$ cat src/rtl/data_mem_ctrl.sv
// data_mem_ctrl: core data-memory controller driving a word-wide synchronous SRAM.
// Sub-word stores use read-modify-write; optional alignment trap via DMEM_MISALIGN_TRAP_EN.
module data_mem_ctrl #(
    parameter int ADDR_W = 10
) (
    input  logic              clk,
    input  logic              rst_n,
    input  logic [31:0]       addr,
    input  logic [31:0]       wr_data,
    input  logic              memwrite,
    input  logic              memread,
    input  logic [3:0]        sign_mask,
    output logic [31:0]       rd_data,
    output logic              rd_valid,
    output logic              busy,
    output logic              fault,
    output logic [ADDR_W-1:0] sram_addr,
    output logic [31:0]       sram_wdata,
    output logic              sram_we,
    output logic              sram_re,
    input  logic [31:0]       sram_rdata
);
    typedef enum logic [1:0] {IDLE, LOAD, MERGE} state_t;
    state_t state, state_nx;
    logic [ADDR_W-1:0] waddr_q;
    logic [1:0]        lane_q;
    logic [2:0]        size_q;
    logic              sgn_q;
    logic [15:0]       wdata_q;
    logic              req, mis;
    logic [3:0]        be;
    logic [31:0]       rep, merged, load_fmt;
    logic [7:0]        byte_v;
    logic [15:0]       half_v;
    logic              unused_addr;
    assign unused_addr = ^addr[31:ADDR_W+2];
    assign req = memread | memwrite;
`ifdef DMEM_MISALIGN_TRAP_EN
    assign mis = (sign_mask[2:0] == 3'b011 && addr[0]) || (sign_mask[2:0] == 3'b111 && addr[1:0] != 2'b00);
`else
    assign mis = 1'b0;
`endif
    assign busy = rst_n && state != IDLE;
    // Lane byte-enables and replicated store data for the read-modify-write merge
    assign be  = size_q == 3'b011 ? (lane_q[1] ? 4'b1100 : 4'b0011) : 4'b0001 << lane_q;
    assign rep = size_q == 3'b011 ? {2{wdata_q}} : {4{wdata_q[7:0]}};
    for (genvar b = 0; b < 4; b++) begin : g_merge
        assign merged[8*b +: 8] = be[b] ? rep[8*b +: 8] : sram_rdata[8*b +: 8];
    end
    assign byte_v   = sram_rdata[{lane_q, 3'b000} +: 8];
    assign half_v   = lane_q[1] ? sram_rdata[31:16] : sram_rdata[15:0];
    assign load_fmt = size_q == 3'b111 ? sram_rdata :
                      size_q == 3'b011 ? {{16{sgn_q & half_v[15]}}, half_v} :
                                         {{24{sgn_q & byte_v[7]}}, byte_v};
    always_comb begin
        state_nx   = state;
        sram_we    = 1'b0;
        sram_re    = 1'b0;
        sram_addr  = addr[ADDR_W+1:2];
        sram_wdata = wr_data;
        case (state)
            IDLE: if (req && !mis) begin
                if (memwrite && sign_mask[2:0] == 3'b111) begin
                    sram_we = 1'b1;
                end else begin
                    sram_re  = 1'b1;
                    state_nx = memwrite ? MERGE : LOAD;
                end
            end
            MERGE: begin
                sram_we    = 1'b1;
                sram_addr  = waddr_q;
                sram_wdata = merged;
                state_nx   = IDLE;
            end
            default: begin
                sram_addr = waddr_q;
                state_nx  = IDLE;
            end
        endcase
        if (!rst_n) begin
            sram_we  = 1'b0;
            sram_re  = 1'b0;
            state_nx = IDLE;
        end
    end
    always_ff @(posedge clk) begin
        if (!rst_n) begin
            state    <= IDLE;
            rd_data  <= 32'h0;
            rd_valid <= 1'b0;
            fault    <= 1'b0;
        end else begin
            state    <= state_nx;
            rd_valid <= state == LOAD;
            fault    <= state == IDLE && req && mis;
            if (state == LOAD) rd_data <= load_fmt;
        end
    end
    always_ff @(posedge clk) begin
        if (state == IDLE) begin
            waddr_q <= addr[ADDR_W+1:2];
            lane_q  <= addr[1:0];
            size_q  <= sign_mask[2:0];
            sgn_q   <= sign_mask[3];
            wdata_q <= wr_data[15:0];
        end
    end
endmodule

$ cat config.mk
export PLATFORM = asap7
export DESIGN_NAME = data_mem_ctrl
export DESIGN_NICKNAME = d
export VERILOG_FILES = /design/src/rtl/data_mem_ctrl.sv
export SDC_FILE = /design/constraint.sdc
export NUM_CORES = 1
export LEC_CHECK = 0
export BUFFER_PORTS_ARGS = -buffer_cell BUFx2_ASAP7_75t_R
export CAP_MARGIN = 40
export CORE_MARGIN = 1
export CORE_UTILIZATION = 35
export CORNER = BC
export CTS_CLUSTER_DIAMETER = 50
export CTS_CLUSTER_SIZE = 16
export DETAILED_ROUTE_END_ITERATION = 8
export SETUP_SLACK_MARGIN = 50.0
export SLEW_MARGIN = 15
export SYNTH_ARGS = -nofsm -noshare
export SYNTH_HDL_FRONTEND = slang
export SYNTH_SLANG_ARGS = --single-unit
$ cat constraint.sdc
# times in ps, capacitances in fF
create_clock -name clk -period 380 [get_ports clk]
set_clock_uncertainty 5 [all_clocks]
set_input_delay 57 -clock clk [delete_from_list [all_inputs] [get_ports clk]]
set_output_delay 57 -clock clk [all_outputs]
set_load 0.5 [all_outputs]
$ cat asap7_excerpts/config.mk
# From asap7/config.mk (excerpt)
# The design's config.mk overrides what is set with ?=.
export DONT_USE_CELLS          = *x1p*_ASAP7* *xp*_ASAP7*
export DONT_USE_CELLS          += SDF* ICG*
export IO_PLACER_H             ?= M4
export IO_PLACER_V             ?= M5
export MIN_ROUTING_LAYER       ?= M2
export MIN_CLK_ROUTING_LAYER   ?= M4
export MAX_ROUTING_LAYER       ?= M7
$ cat asap7_excerpts/tech.lef
# From asap7/lef/asap7_tech_1x_201209.lef (excerpt)
LAYER M2
  TYPE ROUTING ;
  DIRECTION HORIZONTAL ;
  WIDTH 0.018 ;
  PITCH 0.045 0.036 ;
END M2
LAYER M3
  TYPE ROUTING ;
  DIRECTION VERTICAL ;
  PITCH 0.036 ;
  WIDTH 0.018 ;
END M3
LAYER M4
  TYPE ROUTING ;
  DIRECTION HORIZONTAL ;
  PITCH 0.048 ;
  WIDTH 0.024 ;
END M4
LAYER M5
  TYPE ROUTING ;
  DIRECTION VERTICAL ;
  PITCH 0.048 ;
  WIDTH 0.024 ;
END M5
LAYER M6
  TYPE ROUTING ;
  DIRECTION HORIZONTAL ;
  PITCH 0.064 ;
  WIDTH 0.032 ;
END M6
LAYER M7
  TYPE ROUTING ;
  DIRECTION VERTICAL ;
  PITCH 0.064 ;
  WIDTH 0.032 ;
  TYPE ROUTING ;
  DIRECTION VERTICAL ;
END M7
# From asap7/lef/asap7sc7p5t_28_R_1x_220121a.lef (excerpt)
SITE asap7sc7p5t
  CLASS CORE ;
  SIZE 0.054 BY 0.270 ;
END asap7sc7p5t
$ cat asap7_excerpts/setRC.tcl
# From asap7/setRC.tcl (excerpt)
# Resistance in kohm and capacitance in fF, per um of wire. Final timing uses extracted values instead.
set_layer_rc -layer M2 -resistance 4.62311E-02 -capacitance 1.84542E-01
set_layer_rc -layer M3 -resistance 3.63251E-02 -capacitance 1.53955E-01
set_layer_rc -layer M4 -resistance 2.03083E-02 -capacitance 1.89434E-01
set_layer_rc -layer M5 -resistance 1.93005E-02 -capacitance 1.71593E-01
set_layer_rc -layer M6 -resistance 1.18619E-02 -capacitance 1.76146E-01
set_layer_rc -layer M7 -resistance 1.25311E-02 -capacitance 1.47030E-01
set_wire_rc -signal -resistance 3.23151E-02 -capacitance 1.73323E-01
set_wire_rc -clock -resistance 5.13971E-02 -capacitance 1.44549E-01
$ cat asap7_excerpts/cells.lib
/* Excerpt of the cell library that the flow read, with its values unchanged. It holds, for a
   selection of cell families, the type with the most instances after synthesis of the first run. It
   also covers part of the worst setup path after layout of the first run. Some of that path's arcs
   have their delay table, with only the index points near the path's slews and loads. Where several
   tables fit an arc's edges, the slowest sets its delay; tables that set no delay on this path are
   left out. Further tables are examples, with their first few index points only. All files have the
   units and conditions of the first. Everything else is left out. */
/* asap7/lib/NLDM/asap7sc7p5t_AO_RVT_FF_nldm_211120.lib.gz */
library (asap7sc7p5t_AO_RVT_FF_nldm_211120) {
  delay_model : table_lookup;
  capacitive_load_unit (1,ff);
  leakage_power_unit : "1pW";
  time_unit : "1ps";
  voltage_unit : "1V";
  nom_temperature : 0;
  nom_voltage : 0.77;
  operating_conditions (PVT_0P77V_0C) {
    process : 1;
    temperature : 0;
    voltage : 0.77;
  }
  lu_table_template (delay_template_7x7_x1) {
    variable_1 : input_net_transition;
    variable_2 : total_output_net_capacitance;
  }
  cell (AO21x1_ASAP7_75t_R) {
    area : 0.08748;
    leakage_power () {
      value : 82.0151;
    }
    pin (Y) {
      direction : output;
      function : "(A1 * A2) + (B)";
      max_capacitance : 46.08;
    }
    pin (A1) {
      direction : input;
      capacitance : 0.620008;
    }
    pin (A2) {
      direction : input;
      capacitance : 0.634173;
    }
    pin (B) {
      direction : input;
      capacitance : 0.634463;
    }
  }
  cell (AO221x1_ASAP7_75t_R) {
    area : 0.1458;
    pin (Y) {
      direction : output;
      function : "(A1 * A2) + (B1 * B2) + (C)";
      max_capacitance : 46.08;
      timing () {
        related_pin : "B1";
        timing_sense : positive_unate;
        timing_type : combinational;
        when : "(A1 * !A2 * B2 * !C)";
        cell_fall (delay_template_7x7_x1) {
          index_1 ("20, 40, 80");
          index_2 ("0.72, 1.44");
          values ( \
            "22.983, 25.516", \
            "27.4806, 30.0588", \
            "33.7214, 36.3988" \
          );
        }
      }
    }
    pin (A1) {
      direction : input;
      capacitance : 0.524398;
    }
    pin (A2) {
      direction : input;
      capacitance : 0.490212;
    }
    pin (B1) {
      direction : input;
      capacitance : 0.570435;
    }
    pin (B2) {
      direction : input;
      capacitance : 0.537586;
    }
    pin (C) {
      direction : input;
      capacitance : 0.534412;
    }
  }
}
/* asap7/lib/NLDM/asap7sc7p5t_INVBUF_RVT_FF_nldm_220122.lib.gz */
library (asap7sc7p5t_INVBUF_RVT_FF_nldm_211120) {
  lu_table_template (delay_template_7x7_x1) {
    variable_1 : input_net_transition;
    variable_2 : total_output_net_capacitance;
  }
  cell (BUFx3_ASAP7_75t_R) {
    area : 0.08748;
    pin (Y) {
      direction : output;
      function : "A";
      max_capacitance : 92.16;
      timing () {
        related_pin : "A";
        timing_sense : positive_unate;
        timing_type : combinational;
        cell_rise (delay_template_7x7_x1) {
          index_1 ("40, 80");
          index_2 ("11.52, 23.04");
          values ( \
            "29.4169, 39.6587", \
            "34.2457, 44.549" \
          );
        }
      }
    }
    pin (A) {
      direction : input;
      capacitance : 0.693513;
    }
  }
}
/* asap7/lib/NLDM/asap7sc7p5t_OA_RVT_FF_nldm_211120.lib.gz */
library (asap7sc7p5t_OA_RVT_FF_nldm_211120) {
  power_lut_template (power_template_7x7_x1) {
    variable_1 : input_transition_time;
    variable_2 : total_output_net_capacitance;
  }
  cell (OA21x2_ASAP7_75t_R) {
    area : 0.10206;
    leakage_power () {
      value : 118.393;
    }
    pin (Y) {
      direction : output;
      function : "(A1 * B) + (A2 * B)";
      max_capacitance : 92.16;
      internal_power () {
        related_pin : "B";
        when : "(!A1 * A2)";
        rise_power (power_template_7x7_x1) {
          index_1 ("5, 10");
          index_2 ("1.44, 2.88, 5.76");
          values ( \
            "0.2211, 0.231332, 0.242734", \
            "0.215092, 0.224645, 0.236653" \
          );
        }
      }
    }
    pin (A1) {
      direction : input;
      capacitance : 0.618357;
    }
    pin (A2) {
      direction : input;
      capacitance : 0.64849;
    }
    pin (B) {
      direction : input;
      capacitance : 0.636321;
    }
  }
}
/* asap7/lib/NLDM/asap7sc7p5t_SIMPLE_RVT_FF_nldm_211120.lib.gz */
library (asap7sc7p5t_SIMPLE_RVT_FF_nldm_250407) {
  lu_table_template (delay_template_7x7) {
    variable_1 : input_net_transition;
    variable_2 : total_output_net_capacitance;
  }
  cell (NAND2x1_ASAP7_75t_R) {
    area : 0.08748;
    pin (Y) {
      direction : output;
      function : "(!A) + (!B)";
      max_capacitance : 46.08;
      timing () {
        related_pin : "B";
        timing_sense : negative_unate;
        timing_type : combinational;
        cell_rise (delay_template_7x7) {
          index_1 ("10, 20, 40, 80");
          index_2 ("2.88, 5.76, 11.52");
          values ( \
            "13.8902, 21.6295, 36.8554", \
            "17.2648, 25.0184, 40.2995", \
            "22.7989, 31.8865, 47.2529", \
            "30.6842, 42.7136, 61.0688" \
          );
        }
      }
    }
    pin (A) {
      direction : input;
      capacitance : 1.07898;
    }
    pin (B) {
      direction : input;
      capacitance : 1.08055;
    }
  }
  cell (NOR2x2_ASAP7_75t_R) {
    area : 0.1458;
    pin (Y) {
      direction : output;
      function : "(!A * !B)";
      max_capacitance : 92.16;
      timing () {
        related_pin : "A";
        timing_sense : negative_unate;
        timing_type : combinational;
        cell_fall (delay_template_7x7) {
          index_1 ("20, 40, 80");
          index_2 ("5.76, 11.52");
          values ( \
            "16.8879, 23.7455", \
            "21.8272, 29.9906", \
            "28.4557, 39.1611" \
          );
        }
      }
    }
    pin (A) {
      direction : input;
      capacitance : 2.10831;
    }
    pin (B) {
      direction : input;
      capacitance : 2.22658;
    }
  }
}
/* asap7/lib/NLDM/asap7sc7p5t_SEQ_RVT_FF_nldm_220123.lib */
library (asap7sc7p5t_SEQ_RVT_FF_nldm_220123) {
  power_lut_template (passive_power_template_7x1) {
    variable_1 : input_transition_time;
  }
  cell (DFFHQNx1_ASAP7_75t_R) {
    area : 0.2916;
    leakage_power () {
      value : 150.698;
    }
    pin (QN) {
      direction : output;
      function : "IQN";
      max_capacitance : 46.08;
    }
    pin (CLK) {
      direction : input;
      capacitance : 0.52201;
      internal_power () {
        when : "(!D * !QN)";
        fall_power (passive_power_template_7x1) {
          index_1 ("5, 10, 20");
          values ( \
            "0.729938, 0.724046, 0.718802" \
          );
        }
      }
    }
    pin (D) {
      direction : input;
      capacitance : 0.62135;
    }
    ff (IQN,IQNN) {
      clocked_on : "CLK";
      next_state : "!D";
    }
  }
}
; ---- Use of the excerpt's cells after synthesis of the first run
[synth_cells_by_type]
columns = lib_cell, n, total_area_um2
row1 = OA21x2, 75, 7.654
row2 = AO21x1, 72, 6.299
row3 = DFFHQNx1, 67, 19.537
row4 = AO221x1, 34, 4.957
row5 = NAND2x1, 12, 1.050
row6 = BUFx3, 8, 0.700
row7 = NOR2x2, 3, 0.437
row8 = types not in the excerpt (20), 214, 17.904
row9 = all cells, 485, 58.539

; ---- Cell delays on the worst setup path of the routed design of the first run
; With extracted wires. A load is pins plus wire; the timer also models wire resistance, so a delay can differ from the table's value at that load.
[layout_launch]
path_type = register to output
launch_clock_arrival_ps = 46.3
[layout_path_arcs]
columns = lib_cell, pins, edge_in_out, wire_delay_in_ps, in_slew_ps, load_cap_fF, cell_delay_ps
row1 = DFFHQNx2, CLK -> QN, rise -> rise, 0.0, 15.9, 8.99, 57.5
row2 = INVx1, A -> Y, rise -> fall, 0.9, 40.5, 4.56, 23.6
row3 = NAND2x1, B -> Y, fall -> rise, 0.4, 32.4, 5.02, 26.7
row4 = BUFx3, A -> Y, rise -> rise, 0.9, 47.5, 14.37, 31.6
row5 = NOR2x2, A -> Y, rise -> fall, 2.1, 34.9, 5.87, 20.4
row6 = AO221x1, B1 -> Y, fall -> fall, 0.2, 24.9, 1.36, 26.2
row7 = BUFx2, A -> Y, fall -> fall, 0.3, 12.3, 0.79, 14.7
[layout_capture]
t_arrival_ps = 251.8
t_required_ps = 318.0
path_slack_ps = 66.2

==> flow_summary_export.csv, run 1 <==
group,metric,value,unit
finish,n_fill_cell,917,
die,io_pins,183,
global_route,grt_pass1_vias,4733,
timing,tightest_slew,169.8,ps
die,start_util,35.74,%
route,initialDrtViolationCount,126,
clocking,ctsLongestPathBuffers,2,
finish,nets,725,
clocking,cts_buffers,9,
worst_hold_path,hp-class,"primary input to flop",
finish,diodes,0,
pwr,vdd_drop_max,2.473,mV
clocking,clk_latency,46,ps
synth,synthArstFlopShare,0,%
synth,ys_seq_area_share,33.37,%
die,die_y,14.93,um
synth,ys.flop_type,"DFFHQNx1",
route,drt_first_pass_iters,4,
finish,final_cell_mix,"BUFx2, OA21x2, AO21x1",
route,wl_m3,710,um
clocking,clock_sinks,67,
finish,layout_commonest_cell,"BUFx2",
global_route,grt_max_degree,37,
critical_path,path_class,"flop to output pin",
clocking,tritoncts,"built",
synth,synthCells,485,
die,die_w,14.93,um
timing,fin_crit_sh,82.59,%
timing,rsz0062_at_grt,"false",
finish,final_layout_size_suffix_gt1_share,49.68,%
synth,yosys_warnings,1,
die,dieArea,223.0,sq um
critical_path,crit_required,318,ps
placed_design,port_buffers,161,
timing,finalSetupTns,0,ps
timing,period_minus_slack,313.8,ps
route,viasPerCell,7.149,
run,maxCapViolCount,0,
pwr,p_per_area,10100,mW/mm^2
clocking,clockRootBuffer,"BUFx4",
synth,syn-cell-area,58.54,sq um
global_route,grt_pass1_wl,2.520,mm
critical_path,cp.arrival,252,ps
placed_design,hpwlAfterDp,1.340,mm
clocking,htreeDepth,3,
placed_design,gp_congestion,0.5961,
route,wl_per_cell,2.378,um
timing,whs,15.74,ps
synth,yosys_register_bits,67,
die,core,163.8,sq um
outcome,status,"completed",
timing,timing.fmax,3186,MHz
synth,yosys.area.top_type_share,33.37,%
critical_path,endpoint_kind,"output pin",
synth,synth.area.top_cells,"DFFHQNx1, OA21x2, AO21x1, AO221x1, AND3x1",
clocking,clk_pin_slew,16,ps
global_route,grtUsageTotal,9.052,%
route,wl_m2,664,um
synth,yosysUniqueCellTypes,27,
route,drcViolationCount,0,
timing,timing.slew.headroom,46.95,%
route,ant_nets,0,
route,wirelength,1.712,mm
timing,final_hold_viol_count,0,
synth,syn_nets,589,
clocking,postCtsHoldBufs,0,
critical_path,path_max_fanout,18,
route,wl_m4,192,um
timing,slew_violations,0,
die,std_cell_rows,47,
finish,areaGrowthSynthToFinish,22.42,%
synth,avgSynthCellArea,0.1207,sq um
pwr,leakagePower,0.04381,uW
timing,setup_viol,0,
route,vias,5147,
critical_path,startpoint_type,"flop",
global_route,overflow,0,
synth,synth_area_leader_cell,"DFFHQNx1",
[critical path, cell delays in order (launching register included)]
cell,delay [ps]
DFFHQNx2,58
INVx1,24
NAND2x1,27
BUFx3,32
NOR2x2,20
AO221x1,26
BUFx2,15
[layout make-up]
type                            count  area (sq um)  area share, %
Clock buffer                       15         1.560          2.177
Tap cell                           94         2.741          3.825
Clock inverter                      1       0.07290         0.1017
Sequential cell                    67         19.57          27.30
Multi-Input combinational cell    335         33.71          47.04
Inverter                           41         1.793          2.503
Timing Repair Buffer              166         12.17          16.99
Tie cell                            1       0.04374        0.06104
[through the flow]
stage / cell area, sq um / setup WS (ps) / instances / util (%) / total power (uW)
6_report: 71.66 / 66.17 / 720 / 43.76 / 724.0
5_1_grt: 71.66 / 57.15 / 720 / 43.76 / 745.3
4_1_cts: 71.57 / 51.67 / 720 / 43.70 / 726.6
3_5_place_dp: 69.85 / 102.7 / 703 / 42.65 / 543.2
3_3_place_gp: 69.85 / 101.3 / 703 / 42.65 / 541.9
2_1_floorplan: 58.54 / 151.7 / 485 / - / 485.3
[report_power, final]
part           total [uW]  internal [uW]  switching (uW)  leakage (uW)
combinational         219            115             104        0.0319
sequential            317            294            23.0        0.0107
clock                 188           94.9            92.9       0.00122
[worst paths after layout]
kind | startpoint | to | slack [ps] | depth (start not counted)
setup reg to reg | lane_q[1] | rd_data[13] | 132 | 6
hold / removal | memread | state[0] | 16 | 2
setup / recovery | state[1] | sram_wdata[31] | 66 | 6
hold reg to reg | waddr_q[1] | waddr_q[1] | 38 | 2
[state kept, by name, indices dropped and copies added (netlist names)]
signal,cells
waddr_q,10
state,2
lane_q,2
rd_data,32
wdata_q,16
sgn_q,1
rd_valid,1
size_q,3
[logic make-up after synthesis]
kind of cell           count (synthesis)  share of synthesized area (%)
AOI/OAI and AO/OA                    203                          36.66
other                                  1                        0.07472
buffers and inverters                 82                          9.066
DFF                                   67                          33.37
and+or+nand+nor                      132                          20.82
[timing repair]
item                                    in CTS  in global routing
endpoints found under the setup margin       7                 24
gates resized for setup                      0                  3
setup buffers                                1                  0
pin swaps                                    1                  0
[layer usage]
layer	track usage (%)	vias up	share of wire, %
M7	0	-	0
M6	0	0	0
M5	5.661	2	8.5
M4	3.440	135	11
M3	15.48	396	41
M2	20.27	2623	39
M1	-	1991	-
[synthesized netlist by cell type, types with 2 or more instances]
master / n
AO21x1: 72
OA211x2: 11
OA21x2: 75
AND3x1: 51
NOR2x2: 3
AND2x2: 23
INVx1: 41
BUFx2: 27
NOR2x1: 27
AOI21x1: 9
BUFx6f: 5
AO221x1: 34
BUFx3: 8
NAND2x1: 12
DFFHQNx1: 67
OR2x2: 2
AND3x2: 8
(Power assumes the default switching activity.)
==> run 2, diff against run 1 <==
- ABC_AREA: default -> 1
- clock period: 380 -> 280 ps (I/O delays scaled with it)
==> run 2 against run 1 <==
Compared with the run above:
- sequential cell count is the same
- count of clock-buffer cells in the layout increased by 1
- sequential share of layout area shrank 3.4 points
- largest cell class unchanged
- largest power group is now combinational cells
- core utilization is 2.4 points higher
- critical path depth grew 2
- final area increased by 15%
- setup slack got worse by 51 ps
- wire length fell by 4.2%
==> flow_summary_export.csv, run 2 <==
group,metric,value,unit
outcome,status,"completed",
timing,tightest_slew,83.21,ps
clocking,cts_buffers,9,
pwr,vdd_drop_max,3.062,mV
placed_design,dpl_cell_area,77.10,sq um
synth,netlist_top_cells_count,"AO21x1, INVx1, DFFHQNx1",
synth,yosys_register_bits,67,
synth,ys_seq_area_share,30.70,%
route,wirelength,1.640,mm
critical_path,crit_chain,"NOR2x2 -> NAND2x1 -> BUFx4f -> NOR2x1 -> AO21x1 -> NOR2x1 -> OAI21x1 -> BUFx2",
synth,synth.most_common_cell,"AO21x1",
placed_design,hpwlAfterDp,1.327,mm
critical_path,critical_path_buf_inv_count,2,
critical_path,max_stage_delay,45,ps
route,drcViolationCount,0,
run,maxCapViolCount,0,
synth,synthCells,564,
timing,timing.fmax,3781,MHz
timing,finalSetupTns,0,ps
finish,final_cell_mix,"BUFx2, AO21x1, INVx1",
timing,rsz0062_at_grt,"true",
finish,layout_commonest_cell,"BUFx2",
clocking,clk_latency,46,ps
critical_path,startpoint_type,"flop",
global_route,overflow,0,
route,ant_nets,0,
timing,timing.slew.headroom,74.00,%
finish,largest_register_ff_count,32,
synth,synthArstFlopShare,0,%
global_route,grtUsageTotal,8.243,%
finish,areaGrowthSynthToFinish,28.98,%
clocking,htreeDepth,3,
synth,syn-cell-area,63.64,sq um
die,start_util,35.78,%
critical_path,slowest_stage,"DFFHQNx1",
critical_path,endpoint_kind,"output pin",
synth,ys.flop_type,"DFFHQNx1",
pwr,p_per_area,15150,mW/mm^2
die,dieArea,239.8,sq um
die,core,177.9,sq um
synth,yosys.area.top_type_share,30.70,%
synth,synth.area.top_cells,"DFFHQNx1, AO21x1, AOI21x1, NAND2x1, NOR2x1",
die,die_w,15.48,um
die,std_cell_rows,49,
timing,period_minus_slack,264.5,ps
critical_path,cp_common_cell,"NOR2x1",
synth,syn_nets,668,
timing,final_hold_viol_count,0,
synth,yosysUniqueCellTypes,20,
route,wl_per_cell,1.952,um
finish,fin_area,82.09,sq um
route,drt_first_pass_iters,4,
finish,top_regs,"rd_data: 32 flops, wdata_q: 16 flops, waddr_q: 10 flops",
global_route,grt_max_degree,48,
global_route,grt_pass1_wl,2.531,mm
timing,slew_violations,0,
finish,largest-register,"rd_data",
die,io_pins,183,
pwr,leakagePower,0.04794,uW
synth,synth_area_leader_cell,"DFFHQNx1",
global_route,grt_pass1_vias,5158,
placed_design,port_buffers,161,
die,die_y,15.48,um
finish,final_layout_size_suffix_gt1_share,36.12,%
synth,yosys_warnings,1,
timing,setup_viol,0,
critical_path,crit_required,233,ps
synth,avgSynthCellArea,0.1128,sq um
route,viasPerCell,6.296,
route,vias,5289,
critical_path,path_class,"flop to output pin",
clocking,clk_pin_slew,16,ps
critical_path,crit_family,"simple AND/OR/NAND/NOR gates",
route,initialDrtViolationCount,108,
finish,nets,841,
critical_path,cp.arrival,218,ps
finish,diodes,0,
timing,fin_crit_sh,94.46,%
worst_hold_path,hp-class,"primary input to flop",
placed_design,place_inst,802,
placed_design,gp_congestion,0.5674,
finish,instances_no_fill,840,
clocking,clock_sinks,67,
critical_path,path_max_fanout,9,
clocking,ctsLongestPathBuffers,2,
clocking,tritoncts,"built",
clocking,clockRootBuffer,"BUFx4",
[run 2: cell count changes after synthesis, sizes merged, moves of 4 or more]
cell / delta
AND3: -56
OAI21: +44
AO21: +33
NAND2: +56
AOI21: +49
AO221: -34
NOR2: +35
OA21: -50
AND2: -19
OA211: -11
AO22: +7
INV: +33
BUF: -4
[run 2: path summary, 6_finish.rpt]
kind | cells past startpoint | slack [ps] | from | to
setup / recovery | 8 | 16 | size_q[0] | sram_wdata[31]
hold / removal | 2 | 3 | addr[0] | lane_q[0]
setup reg to reg | 8 | 73 | size_q[0] | rd_data[10]
hold reg to reg | 2 | 41 | rd_data[27] | rd_data[27]
[run 2: report_power, final]
group | switching, uW | internal [uW] | total, uW
clock network | 124 | 155 | 279
logic | 274 | 227 | 501
registers | 38.4 | 425 | 464
total | 437 | 807 | 1240
[run 2: what timing repair did]
| item | CTS | global route |
|---|---|---|
| pin swaps | 7 | 11 |
| endpoints found under the setup margin | 52 | 51 |
| hold buffers | 0 | 2 |
| hold endpoints to repair | 0 | 2 |
| setup buffers | 11 | 6 |
| cloned | 1 | 2 |
| resized for setup | 26 | 9 |
[run 2: cells by family after synthesis]
kind of cell	count (synthesis)	share of synthesized area, %
buffers and inverters	111	9.737
other	1	0.06873
AND/OR/NAND/NOR	143	20.32
AO/OA/AOI/OAI	242	39.18
flip-flops	67	30.70
[run 2: per-stage QoR]
stage	total power, uW	setup WS [ps]	hold slack [ps]	util (%)
after global routing	1287	7.420	0.3366	46.14
after detailed placement	934.8	40.10	40.58	43.34
after CTS	1235	14.84	0.9414	45.38
after global placement	932.1	41.13	40.20	43.34
after floorplan	821.0	36.22	37.01	-
final	1244	15.50	2.901	46.14
[run 2: layer usage]
| metal | global-route usage (%) | routed length [um] |
|---|---|---|
| M7 | 0 | 0 |
| M4 | 2.971 | 132 |
| M2 | 17.34 | 611 |
| M3 | 16.09 | 789 |
| M6 | 0 | 0 |
| M5 | 3.981 | 107 |
[run 2: cell type report]
| class | count | area (sq um) |
|---|---|---|
| Fill cell | 996 | 95.81 |
| Multi-Input combinational cell | 388 | 38.80 |
| Sequential cell | 67 | 19.58 |
| Timing Repair Buffer | 196 | 15.67 |
| Inverter | 74 | 3.295 |
| Tap cell | 98 | 2.858 |
| Clock buffer | 16 | 1.837 |
| Tie cell | 1 | 0.04374 |
